==> src/rtl/memory_access.sv <==
// Memory-stage load/store unit: latches LDUR/STUR requests from execute, runs the
// req/gnt/rvalid handshake with data memory and stalls the pipe until completion.
// Optional bus-wait timeout is compiled in with `define LSU_TIMEOUT_EN.
module memory_access #(
  parameter int N              = 64,
  parameter int TIMEOUT_CYCLES = 16
) (
  input  logic         clk,
  input  logic         reset,
  input  logic         valid_E,
  input  logic         memRead_E,
  input  logic         memWrite_E,
  input  logic [N-1:0] aluResult_E,
  input  logic [N-1:0] writeData_E,
  output logic         stall_M,
  output logic         done_M,
  output logic [N-1:0] readData_M,
  output logic         fault_M,
  output logic         busError_M,
  output logic         memReq,
  output logic         memWe,
  output logic [N-1:0] memAddr,
  output logic [N-1:0] memWdata,
  input  logic         memGnt,
  input  logic         memRValid,
  input  logic [N-1:0] memRdata
);

  typedef enum logic [1:0] {IDLE, REQ, WAIT} state_e;

  state_e         state_q;
  logic           req_q;
  logic           we_q;
  logic [N-1:0]   addr_q;
  logic [N-1:0]   wdata_q;
  logic [N-1:0]   rdata_q;
  logic           done_q;
  logic           fault_q;
  logic           busErr_q;

  logic           opValid;
  logic           opBad;
  logic           opGood;
  logic           timeoutHit;

  // A request is only legal when doubleword aligned and exactly one direction is set.
  assign opValid = valid_E & (memRead_E | memWrite_E);
  assign opBad   = opValid & ((|aluResult_E[2:0]) | (memRead_E & memWrite_E));
  assign opGood  = opValid & ~opBad;

`ifdef LSU_TIMEOUT_EN
  localparam int              CntW     = $clog2(TIMEOUT_CYCLES + 1);
  localparam logic [CntW-1:0] CntLimit = CntW'(TIMEOUT_CYCLES);

  logic [CntW-1:0] cnt_q;

  assign timeoutHit = (cnt_q == CntLimit);

  always_ff @(posedge clk or posedge reset) begin
    if (reset) begin
      cnt_q <= '0;
    end else if (state_q == IDLE) begin
      cnt_q <= '0;
    end else if (!timeoutHit) begin
      cnt_q <= cnt_q + CntW'(1);
    end
  end
`else
  assign timeoutHit = 1'b0;
`endif

  // Completion is checked before the timeout so a response on the limit cycle still wins.
  always_ff @(posedge clk or posedge reset) begin
    if (reset) begin
      state_q  <= IDLE;
      req_q    <= 1'b0;
      we_q     <= 1'b0;
      addr_q   <= '0;
      wdata_q  <= '0;
      rdata_q  <= '0;
      done_q   <= 1'b0;
      fault_q  <= 1'b0;
      busErr_q <= 1'b0;
    end else begin
      done_q   <= 1'b0;
      fault_q  <= 1'b0;
      busErr_q <= 1'b0;
      unique case (state_q)
        IDLE: begin
          if (opBad) begin
            fault_q <= 1'b1;
          end else if (opGood) begin
            addr_q  <= aluResult_E;
            wdata_q <= writeData_E;
            we_q    <= memWrite_E;
            req_q   <= 1'b1;
            state_q <= REQ;
          end
        end
        REQ: begin
          if (memGnt) begin
            req_q <= 1'b0;
            if (we_q) begin
              done_q  <= 1'b1;
              state_q <= IDLE;
            end else begin
              state_q <= WAIT;
            end
          end else if (timeoutHit) begin
            req_q    <= 1'b0;
            busErr_q <= 1'b1;
            state_q  <= IDLE;
          end
        end
        WAIT: begin
          if (memRValid) begin
            rdata_q <= memRdata;
            done_q  <= 1'b1;
            state_q <= IDLE;
          end else if (timeoutHit) begin
            busErr_q <= 1'b1;
            state_q  <= IDLE;
          end
        end
        default: begin
          req_q   <= 1'b0;
          state_q <= IDLE;
        end
      endcase
    end
  end

  assign stall_M    = (state_q != IDLE);
  assign done_M     = done_q;
  assign readData_M = rdata_q;
  assign fault_M    = fault_q;
  assign busError_M = busErr_q;
  assign memReq     = req_q;
  assign memWe      = we_q;
  assign memAddr    = addr_q;
  assign memWdata   = wdata_q;

endmodule

==> config.mk <==
export PLATFORM = asap7
export DESIGN_NAME = memory_access
export DESIGN_NICKNAME = d
export VERILOG_FILES = /design/src/rtl/memory_access.sv
export SDC_FILE = /design/constraint.sdc
export NUM_CORES = 1
export LEC_CHECK = 0
export BUFFER_PORTS_ARGS = -buffer_cell BUFx3_ASAP7_75t_R
export CORE_MARGIN = 1.5
export CORE_UTILIZATION = 46
export CORNER = BC
export DETAILED_ROUTE_END_ITERATION = 10
export PLACE_DENSITY = 0.78
export SETUP_SLACK_MARGIN = 2.0
export SLEW_MARGIN = 20
export SYNTH_ARGS = -nofsm -noshare
export SYNTH_HDL_FRONTEND = slang
export SYNTH_SLANG_ARGS = --single-unit
==> constraint.sdc <==
# times in ps, capacitances in fF
create_clock -name clk -period 420 [get_ports clk]
set_clock_uncertainty 15 [all_clocks]
set_input_delay 42 -clock clk [delete_from_list [all_inputs] [get_ports clk]]
set_output_delay 42 -clock clk [all_outputs]
set_load 1 [all_outputs]
* After elaboration in Yosys (flattened, before gate mapping) *
Cells that the tools add are included.

storage, ports and cells
  flip-flop bits (word level) = 198
  input bits = 199
  output and inout port bits = 198

cells by class
  equality and inequality tests = 6
  multiplexer cells = 16
  bitwise logic cells = 8
  reductions and logical operators = 7

operator list
  kind                number
  $mux 2              5
  $mux 1              8
  $ne 2x2->1 const B  4
  $reduce_and 4->1    2
  $pmux 2 s3          1
  $and 1x1->1         4
  $pmux 1 s3          1
  $reduce_and 3->1    1
  $reduce_or 3->1     1
  $eq 2x1->1 const B  1
  $eq 2x2->1 const B  1
  $logic_not 2->1     1
  $not 1->1           2
  $or 1x1->1          2
  $pmux 1 s2          1
  $reduce_and 2->1    1
  $reduce_bool 2->1   1

* Depth between registers and ports, before layout *
Gate-level depths: netlist (run 1).

  word-level depth = 8
  mapped depth = 7
  mapped depth without buffers = 3

* Worst setup path after synthesis (run 1) *
No wires, ideal clock.

  kind = flip-flop to flip-flop
  from = reg state_q[1]
  to = reg we_q (netlist: memWe)
  setup time = 14.7 ps
  arrival time = 165.6 ps
  required time = 390.3 ps
  slack = 224.8 ps
  cell stages (with the launch flop) = 7
  buffers on the path = 3
  clock period less this slack = 195.2 ps
  cells stage by stage = DFFASRHQNx1 OA211x2 AND4x1 BUFx6f BUFx12f BUFx6f OA21x2

on the way
  cells in the longest elaborated chain, start to end = 2

ends and longest elaborated chain
  what                               RTL line  RTL
  from (decl)                        31        state_e state_q;
  from (signal assigned)             75        state_q <= IDLE;
  from (signal assigned)             97        state_q <= REQ;
  from (signal assigned)             105       state_q <= IDLE;
  $logic_not 2->1                    88        unique case (state_q)
  $reduce_and 3->1 (no source line)  -
  to (signal assigned)               95        we_q <= memWrite_E;
  to (decl)                          33        logic we_q;

Every way passes these cells.
A chain may end at the register's enable or synchronous reset.

* Worst setup path in the final report (run 1) *
  from = reg state_q[1]
  to = reg wdata_q[37] (netlist: memWdata[37])

on the way
  cells in the longest elaborated chain, start to end = 2

ends and longest elaborated chain
  what                               RTL line  RTL
  $logic_not 2->1                    88
  $reduce_and 3->1 (no source line)  -
  to (signal assigned)               94        wdata_q <= writeData_E;
  to (decl)                          35        logic [N-1:0] wdata_q;

Every way passes these cells.

==> out/metrics.csv, run 1 <==
metric;value;unit
vias;12500;
Tot GR Track Use;11.9;%
crit path max fanout;73;
drt wl/cell;2.29;um
drt total wl;4180;um
Reg clk slew, reported paths;15;ps
Final period util;67.6;%
max-cap violations;0;
drt via density;6.85;
TritonCTS Buffers;17;
area of the multi-input gates;44.0;um2
n_diodes;0;
DRT M2 WL;1270;um
nets@finish;1885;
Clock Tree Buf Depth;2;
Area Overhead vs Synth;44.4;%
fin crit period;284;ps
Remaining DRCs;0;
Max Slew Vio Count;0;
final-report hold violation count;0;
fin worst setup slack;136;ps
core area;295;um2
M4 wire len;721;um
DRT Pass-1 Iters;4;
first-pass GRT wire length;6290;um
CTS tree;done;
Reg area;75.1;um2
depth of the CTS H-tree;4;
Yosys warning count;1;
Cells after Synth;963;
RSZ-0062 raised after global routing;no;
Cell Area, Synth;138;um2
sequential share of the synthesized area;54.2;%
Placement Cell Area;179;um2
Setup crit end kind;register;
Setup CP Type;register to register;
grt ovf;0;
slew margin rel.;47.9;%
Crit path required time;454;ps
CTS sink count;198;
CP arrival;318;ps
Die Height;20.3;um
worst vdd ir;4.62;mV
share of post-route cells with drive strength above 1;45.5;%
synth unique cells;25;
slowest CP cell;DFFASRHQNx1;
Cell Chain, Critical Path;OA211x2, AND4x2, BUFx6f, OA21x2;
setup TNS;0;ps
FF+latch count, synth;198;
Top delay family on crit path;flip-flops;
Starting DRT DRC Count;376;
post-route core utilization;67.8;%
Routed Antenna Nets;0;
routability cong.;0.576;
Hold Path Class;input pin to register;
Mean Syn Cell Area;0.144;um2
post-placement cell count;1599;
status;complete, no violations;
filler cell count;1324;
post_cts resized;0;
leak pwr;99.2;nW
starting density of the core;46.9;%
Detailed Place HPWL;2800;um
largest net degree at the start of global routing;129;
Slew @ Worst Pin;167;ps
final number of setup-violating endpoints;0;
Ports;397;
total die area;414;um2
fin cells;1824;
WL M3;1890;um
pre-CTS WS;152;ps
Clock Latency Late Sink;64;ps
CP peak stage delay;63;ps
Post-CTS Setup Bufs;0;
fin area;200;um2
Die W;20.3;um
port buffer count;395;
vias in the first global route;11400;
Root Driver;BUFx4;
Buf/Inv on CP;1;
fmax;3520;MHz
CP Launch Type;register;
P per Cell Area;14000;mW/mm2
Row Count;63;
==> synth_stat cells <==
cell,count,area (um2)
OR4x1,1,0.102
AO32x1,2,0.233
NAND3x2,1,0.292
BUFx6f,5,0.729
BUFx3,1,0.0875
AOI21x1,64,7.46
OAI21x1,1,0.117
NOR2x2,1,0.146
AOI211x1,1,0.175
BUFx12f,1,0.262
INVx1,265,11.6
AND3x1,1,0.0875
OR3x1,2,0.175
AND4x1,65,6.63
BUFx2,91,6.63
AO21x1,1,0.0875
TIEHIx1,1,0.0437
AND2x2,3,0.262
OR5x1,126,14.7
OA211x2,2,0.233
OA21x2,126,12.9
TIELOx1,1,0.0437
NAND2x1,2,0.175
AO211x2,1,0.233
DFFASRHQNx1,198,75.1
==> what timing repair did <==
action                                  in CTS  in global routing
hold buffers                               193                  1
hold endpoints to repair                   272                  1
endpoints found under the setup margin       0                  0
==> layout make-up <==
cell class | instances | share of cell area (%)
Clock buffer | 20 | 2.04
Clock inverter | 11 | 1.13
Inverter | 265 | 5.82
Multi-Input combinational cell | 400 | 22.0
Sequential cell | 198 | 37.6
Tap cell | 126 | 1.84
Tie cell | 199 | 4.36
Timing Repair Buffer | 605 | 25.2
==> metal layers <==
metal / global-route usage (%) / vias to the layer above / share of wire (%)
M7: 0 / - / 0.024
M6: 0 / 2 / 0
M5: 4.82 / 4 / 7.0
M4: 6.56 / 244 / 17
M3: 22.2 / 1238 / 45
M2: 25.4 / 6509 / 30
M1: - / 4500 / -
==> sequential cells by signal, summed over array words and instances, names as in the netlist <==
name        flops
done_M          1
memWdata       64
fault_M         1
readData_M     64
memWe           1
memAddr        64
memReq          1
state_q         2
==> cells in the final DEF (no fill, tap or decap), types with 2 or more instances in the layout <==
| master | synthesis | final |
|---|---|---|
| AO32x1 | 2 | 2 |
| AND2x2 | 3 | 3 |
| CKINVDCx5p33 | 0 | 3 |
| OA21x2 | 126 | 126 |
| INVx4 | 0 | 2 |
| OA211x2 | 2 | 2 |
| BUFx10 | 0 | 16 |
| TIEHIx1 | 1 | 198 |
| DFFASRHQNx1 | 198 | 198 |
| BUFx6f | 5 | 6 |
| BUFx12 | 0 | 3 |
| OR5x1 | 126 | 126 |
| AND4x1 | 65 | 64 |
| BUFx3 | 1 | 405 |
| INVx5 | 0 | 5 |
| CKINVDCx6p67 | 0 | 2 |
| INVx1 | 265 | 264 |
| NAND2x1 | 2 | 2 |
| AOI21x1 | 64 | 64 |
| BUFx2 | 91 | 194 |
==> tightest hold or removal path: cells and delay by family <==
kind / cells / cell delay, ps
buf+inv: 1 / 14
simple gates: 1 / 25
compound gates: 1 / 13
==> where the power goes <==
| group | switching, W | internal [W] | total, W |
|---|---|---|---|
| clock | 0.000292 | 0.000295 | 0.000587 |
| combinational | 0.000445 | 0.000597 | 0.00104 |
| sequential | 0.000128 | 0.00104 | 0.00117 |
==> path summary, 6_finish.rpt <==
| check | start | endpoint | slack (ps) | cells after the start |
|---|---|---|---|---|
| worst max register to register | state_q[1]$_DFFE_PP0P_ | memWdata[37]$_DFFE_PP0P_ | 136 | 4 |
| worst min-delay path | memWrite_E | memWe$_DFFE_PP0P_ | 2 | 3 |
| min in group asynchronous | reset | memAddr[1]$_DFFE_PP0P_ | 4 | 3 |
| worst min register to register | readData_M[48]$_DFFE_PP0P_ | readData_M[48]$_DFFE_PP0P_ | 24 | 1 |
| max in group asynchronous | reset | memWdata[27]$_DFFE_PP0P_ | 279 | 4 |
| worst max-delay path | state_q[1]$_DFFE_PP0P_ | memWdata[37]$_DFFE_PP0P_ | 136 | 4 |
==> per-stage QoR <==
step | power [W] | hold WS (ps)
2_1_floorplan | 0.00167 | 23.1
5_1_grt | 0.00288 | 0.160
4_1_cts | 0.00280 | 0.409
3_3_place_gp | 0.00217 | 24.0
6_report | 0.00280 | 2.00
3_5_place_dp | 0.00218 | 24.3
==> cell families after synthesis <==
group	Yosys count	synth area share, %
other cells	2	0.0632
buf+inv	363	13.9
flops	198	54.2
simple gates	202	16.3
compound gates	198	15.5
(Power assumes the default switching activity.)
==> inputs of run 2 (changes only) <==
- ABC_AREA: default -> 1
- CORE_UTILIZATION: 46 -> 47
- PLACE_DENSITY: 0.78 -> 0.79
- clock period: 420 -> 260 ps (I/O delays scaled with it)
==> out/metrics.csv, run 2 <==
metric;value;unit;change
slew margin rel.;61.1;%;+13 points
total die area;433;um2;+4.6%
Reg clk slew, reported paths;15;ps;about the same
Setup CP Type;register to register;;
Async SR Flop Fraction;100;%;unchanged
most frequent cells in the layout;BUFx2, BUFx3, INVx1;;
most frequent cell on the critical path;BUFx2;;
Synth area leaders;DFFASRHQNx1, NAND3x1, OAI21x1;;
Cells after Synth;1000;;+3.8%
grt ovf;0;;unchanged
post-route core utilization;82.8;%;+15 points
routability cong.;0.585;;+1.5%
Hold Path Class;input pin to register;;
most common library cell in the layout ignoring fill and taps;BUFx2;;
Row Count;65;;+3.2%
synth unique cells;20;;-20%
n_diodes;0;;unchanged
share of post-route cells with drive strength above 1;52.8;%;+7.3 points
filler cell count;954;;-28%
Ports;397;;unchanged
most frequent cells after synthesis;INVx1, DFFASRHQNx1, NAND2x1, OAI21x1, NAND3x1;;
drt total wl;5980;um;+43%
CP arrival;329;ps;+11 ps
pre-CTS WS;34.5;ps;-117 ps
fin cells;2494;;+37%
fin crit period;285;ps;+1.10 ps
core area;312;um2;+5.7%
worst vdd ir;7.37;mV;+60%
post-synth top area share;50.3;%;-3.9 points
leak pwr;140;nW;+41%
Cell Chain, Critical Path;NAND2x2, NOR2x2, BUFx24, BUFx4f, NAND3x1, BUFx2, NAND2x1, BUFx2;;
Mean Syn Cell Area;0.149;um2;+3.8%
fmax;3510;MHz;-0.39%
depth of the CTS H-tree;4;;unchanged
P per Cell Area;20400;mW/mm2;+46%
CP Launch Type;register;;
Routed Antenna Nets;0;;unchanged
TritonCTS Buffers;17;;unchanged
Detailed Place HPWL;2980;um;+6.5%
vias;16100;;+29%
Cell Area, Synth;149;um2;+7.8%
Area Overhead vs Synth;73.1;%;
Die W;20.8;um;+2.3%
first-pass GRT wire length;6830;um;+8.7%
starting density of the core;47.8;%;+0.89 points
largest net degree at the start of global routing;72;;-44%
Root Driver;BUFx4;;
status;complete, but fails checks;;
fin area;258;um2;+29%
port buffer count;395;;unchanged
Setup crit end kind;register;;
Starting DRT DRC Count;337;;-10%
final-report hold violation count;7;;+7
violated checks;negative hold slack, negative setup slack;;
Clock Tree Buf Depth;2;;unchanged
fin worst setup slack;-25.2;ps;-161 ps
sequential share of the synthesized area;50.3;%;-3.9 points
Slew @ Worst Pin;124;ps;-42.2 ps
vias in the first global route;12700;;+11%
FF+latch count, synth;198;;unchanged
CTS sink count;198;;unchanged
crit path max fanout;37;;-49%
DRT Pass-1 Iters;4;;unchanged
Max Slew Vio Count;0;;unchanged
most common cell in the netlist;INVx1;;
drt wl/cell;2.40;um;+4.6%
drt via density;6.46;;-5.7%
max-cap violations;0;;unchanged
Final period util;110;%;+42 points
Yosys warning count;1;;unchanged
CTS tree;done;;
post-placement cell count;1689;;+5.6%
Crit path required time;304;ps;-150 ps
Placement Cell Area;195;um2;+9.0%
Synth area leader;DFFASRHQNx1;;
Remaining DRCs;0;;unchanged
Die Height;20.8;um;+2.3%
Tot GR Track Use;12.4;%;+0.52 points
worst hold slack;-12.2;ps;-14.2 ps
final number of setup-violating endpoints;16;;+16
slowest CP cell;DFFASRHQNx1;;
predominant post-synthesis flop cell;DFFASRHQNx1;;
nets@finish;2551;;+35%
CP peak stage delay;53;ps;-10 ps
Clock Latency Late Sink;63;ps;about the same
## run 2: cell types whose count changed after synthesis, moves of 25 or more
cell	before	now
NAND2x1	2	129
OAI21x1	1	129
NOR2x1	0	69
BUFx2	91	38
AO21x1	1	64
AND4x1	65	0
BUFx3	1	26
OR5x1	126	0
OA21x2	126	1
AOI21x1	64	0
INVx1	265	202
NAND3x1	0	127
## run 2: metrics by stage
stage	total power, W	setup TNS, ps
floorplan	0.00284	0
global placement	0.00366	0
detailed placement	0.00369	0
CTS	0.00487	0
global route	0.00540	-462
finish	0.00528	-319
## run 2: repair_timing
item,4_1_cts,5_1_grt
setup buffers,0,7
hold buffers,348,416
endpoints found under the setup margin,0,30
hold endpoints to repair,247,205
gates resized for setup,0,10
## run 2: worst max-delay path, delay by kind of cell (launching register included)
| kind | cells | cell delay [ps] |
|---|---|---|
| flops | 1 | 53 |
| simple gates | 4 | 66 |
| buf+inv | 4 | 104 |
## run 2: path summary, 6_finish.rpt
check,startpoint,endpoint,slack [ps],cells after the start
min in group asynchronous,reset,memWdata[37]$_DFFE_PP0P_,7,6
worst max-delay path,state_q[0]$_DFFE_PP0P_,memAddr[44]$_DFFE_PP0P_,-25,8
worst min register to register,memReq$_DFFE_PP0P_,memReq$_DFFE_PP0P_,27,1
worst max register to register,state_q[0]$_DFFE_PP0P_,memAddr[44]$_DFFE_PP0P_,-25,8
worst min-delay path,writeData_E[41],memWdata[41]$_DFFE_PP0P_,-12,5
max in group asynchronous,reset,memWdata[39]$_DFFE_PP0P_,144,7
## run 2: cells by family after synthesis
logic type / after synthesis / synth area share (%)
AND/OR/NAND/NOR: 331 / 25.7
other: 2 / 0.0587
flip-flops: 198 / 50.3
AO/OA/AOI/OAI: 196 / 14.1
buffers and inverters: 273 / 9.85
## run 2: final cells by class
class / instances / area [um2] / share of cell area (%)
Tap cell: 130 / 3.79 / 1.47
Inverter: 204 / 9.03 / 3.49
Sequential cell: 198 / 75.1 / 29.1
Tie cell: 199 / 8.70 / 3.37
Timing Repair Buffer: 1205 / 96.7 / 37.4
Clock inverter: 12 / 1.75 / 0.677
Clock buffer: 19 / 3.62 / 1.40
Multi-Input combinational cell: 527 / 59.6 / 23.1
## run 2: per-layer routing
| metal | up-vias | GRT usage, % | wire, um |
|---|---|---|---|
| M7 | - | 0 | 7 |
| M2 | 8360 | 24.3 | 1570 |
| M1 | 5567 | - | - |
| M3 | 1850 | 25.0 | 3100 |
| M6 | 6 | 0 | 4 |
| M5 | 8 | 4.46 | 342 |
| M4 | 326 | 7.07 | 951 |
## run 2: power by group
part / internal (W) / switching [W]
registers: 0.00156 / 0.000231
logic: 0.00142 / 0.00119
clock network: 0.000417 / 0.000470
total: 0.00339 / 0.00189
==> inputs of run 3 (changes only) <==
- CORE_ASPECT_RATIO: default -> 1.2
==> out/metrics.csv, run 3 (synthesis results as in run 2) <==
metric;value;unit;change
drt total wl;6160;um;+2.9%
Overall Power;0.00530;W;+0.41%
Remaining DRCs;0;;unchanged
starting density of the core;48.0;%;+0.19 points
Final period util;105;%;-4.4 points
TritonCTS Buffers;17;;unchanged
DRT Pass-1 Iters;4;;unchanged
violated checks;negative hold slack, negative setup slack;;
share of post-route cells with drive strength above 1;52.8;%;about the same
n_diodes;0;;unchanged
filler cell count;920;;-3.6%
Crit path required time;305;ps;about the same
worst hold slack;-1.98;ps;+10.3 ps
Die Height;22.5;um;+8.2%
port buffer count;395;;unchanged
RSZ-0062 raised after global routing;yes;;
M4 usage;5.93;%;-1.1 points
Clock Latency Late Sink;64;ps;about the same
slew margin rel.;59.1;%;-2.0 points
vias in the first global route;12500;;-1.7%
crit path max fanout;37;;unchanged
final number of setup-violating endpoints;15;;-1
reg2reg path depth;8;;unchanged
P per Cell Area;20600;mW/mm2;+0.81%
Tot GR Track Use;12.8;%;+0.44 points
Slew @ Worst Pin;131;ps;+6.40 ps
vias;16100;;-0.17%
Routed Antenna Nets;0;;unchanged
Setup CP Type;register to register;;
Reg area;75.1;um2;unchanged
depth of the CTS H-tree;4;;unchanged
setup TNS;-58.1;ps;+261 ps
Detailed Place HPWL;3070;um;+2.9%
Clock Tree Buf Depth;2;;unchanged
GR Util M2;25.3;%;+1.0 points
Root Driver;BUFx4;;
Reg clk slew, reported paths;15;ps;about the same
hold depth;6;;+1
Starting DRT DRC Count;388;;+15%
drt via density;6.43;;-0.57%
routability cong.;0.553;;-5.4%
final-report hold violation count;6;;-1
nets@finish;2549;;-0.078%
CTS tree;done;;
first-pass GRT wire length;7020;um;+2.7%
fin worst setup slack;-13.8;ps;+11.4 ps
status;complete, but fails checks;;
Hold Path Class;input pin to register;;
Die W;19.3;um;-7.5%
Setup crit end kind;register;;
post-route core utilization;82.8;%;about the same
Ports;397;;unchanged
grt ovf;0;;unchanged
area of the multi-input gates;59.7;um2;+0.22%
Max Slew Vio Count;0;;unchanged
grt peak-use layer;M3;;
Row Count;71;;+9.2%
CP Launch Type;register;;
leak pwr;138;nW;-0.79%
most common library cell in the layout ignoring fill and taps;BUFx2;;
largest net degree at the start of global routing;59;;-18%
fin crit period;274;ps;-11.4 ps
core area;311;um2;-0.40%
CTS sink count;198;;unchanged
fmax;3650;MHz;+4.1%
most frequent cells in the layout;BUFx2, BUFx3, INVx1;;
worst vdd ir;12.6;mV;+71%
Area Overhead vs Synth;72.5;%;
drt wl/cell;2.46;um;+2.5%
total die area;434;um2;+0.10%
max-cap violations;0;;unchanged
CP arrival;319;ps;-10 ps
grt M3 use;26.9;%;+1.9 points
-- run 3: power by group --
group | internal [W] | total [W] | switching, W
logic | 0.00139 | 0.00258 | 0.00119
registers | 0.00156 | 0.00181 | 0.000244
clock network | 0.000447 | 0.000916 | 0.000470
total | 0.00340 | 0.00530 | 0.00190
-- run 3: area by class of cell --
type	count	area share, %
tie cells	199	3.38
multi-input cells	527	23.2
inverters	204	3.51
clock inverters	12	0.601
well taps	142	1.61
flip-flops and latches	198	29.2
clock buffers	19	1.49
repair buffers	1203	37.0
-- run 3: critical path, cell delays in order (launching register included) --
cell	delay, ps
DFFASRHQNx1	54
NAND2x2	18
NOR2x2	15
BUFx6f	24
BUFx8	34
NAND3x1	34
BUFx2	19
NAND2x1	6
BUFx2	14
-- run 3: stage by stage --
step,cells,cell area (um2),setup slack (ps)
2_1_floorplan,1197,158,36.5
3_3_place_gp,1703,196,42.3
3_5_place_dp,1703,196,40.6
4_1_cts,2085,227,18.7
5_1_grt,2504,257,-0.975
6_report,2504,257,-13.8
-- run 3: timing repair --
action                                 in CTS  in global routing
hold buffers                              351                418
setup buffers                               0                  1
setup endpoints to repair                   0                  4
endpoints found under the hold margin     245                203
resized for setup                           0                  2
-- run 3: worst paths after layout --
kind                                        start                         end  slack (ps)
min in group asynchronous                   reset     memAddr[12]$_DFFE_PP0P_           1
max in group asynchronous                   reset  readData_M[41]$_DFFE_PP0P_         137
max reg2reg                state_q[1]$_DFFE_PP0P_     memAddr[40]$_DFFE_PP0P_         -14
min reg2reg                    memReq$_DFFE_PP0P_          memReq$_DFFE_PP0P_          25
min                               writeData_E[10]    memWdata[10]$_DFFE_PP0P_          -2
max                        state_q[1]$_DFFE_PP0P_     memAddr[40]$_DFFE_PP0P_         -14
-- run 3: routing by layer --
metal / up-vias / wire [um]
M1: 5563 / -
M7: - / 0
M6: 0 / 0
M5: 4 / 370
M3: 1853 / 3230
M2: 8362 / 1580
M4: 308 / 980
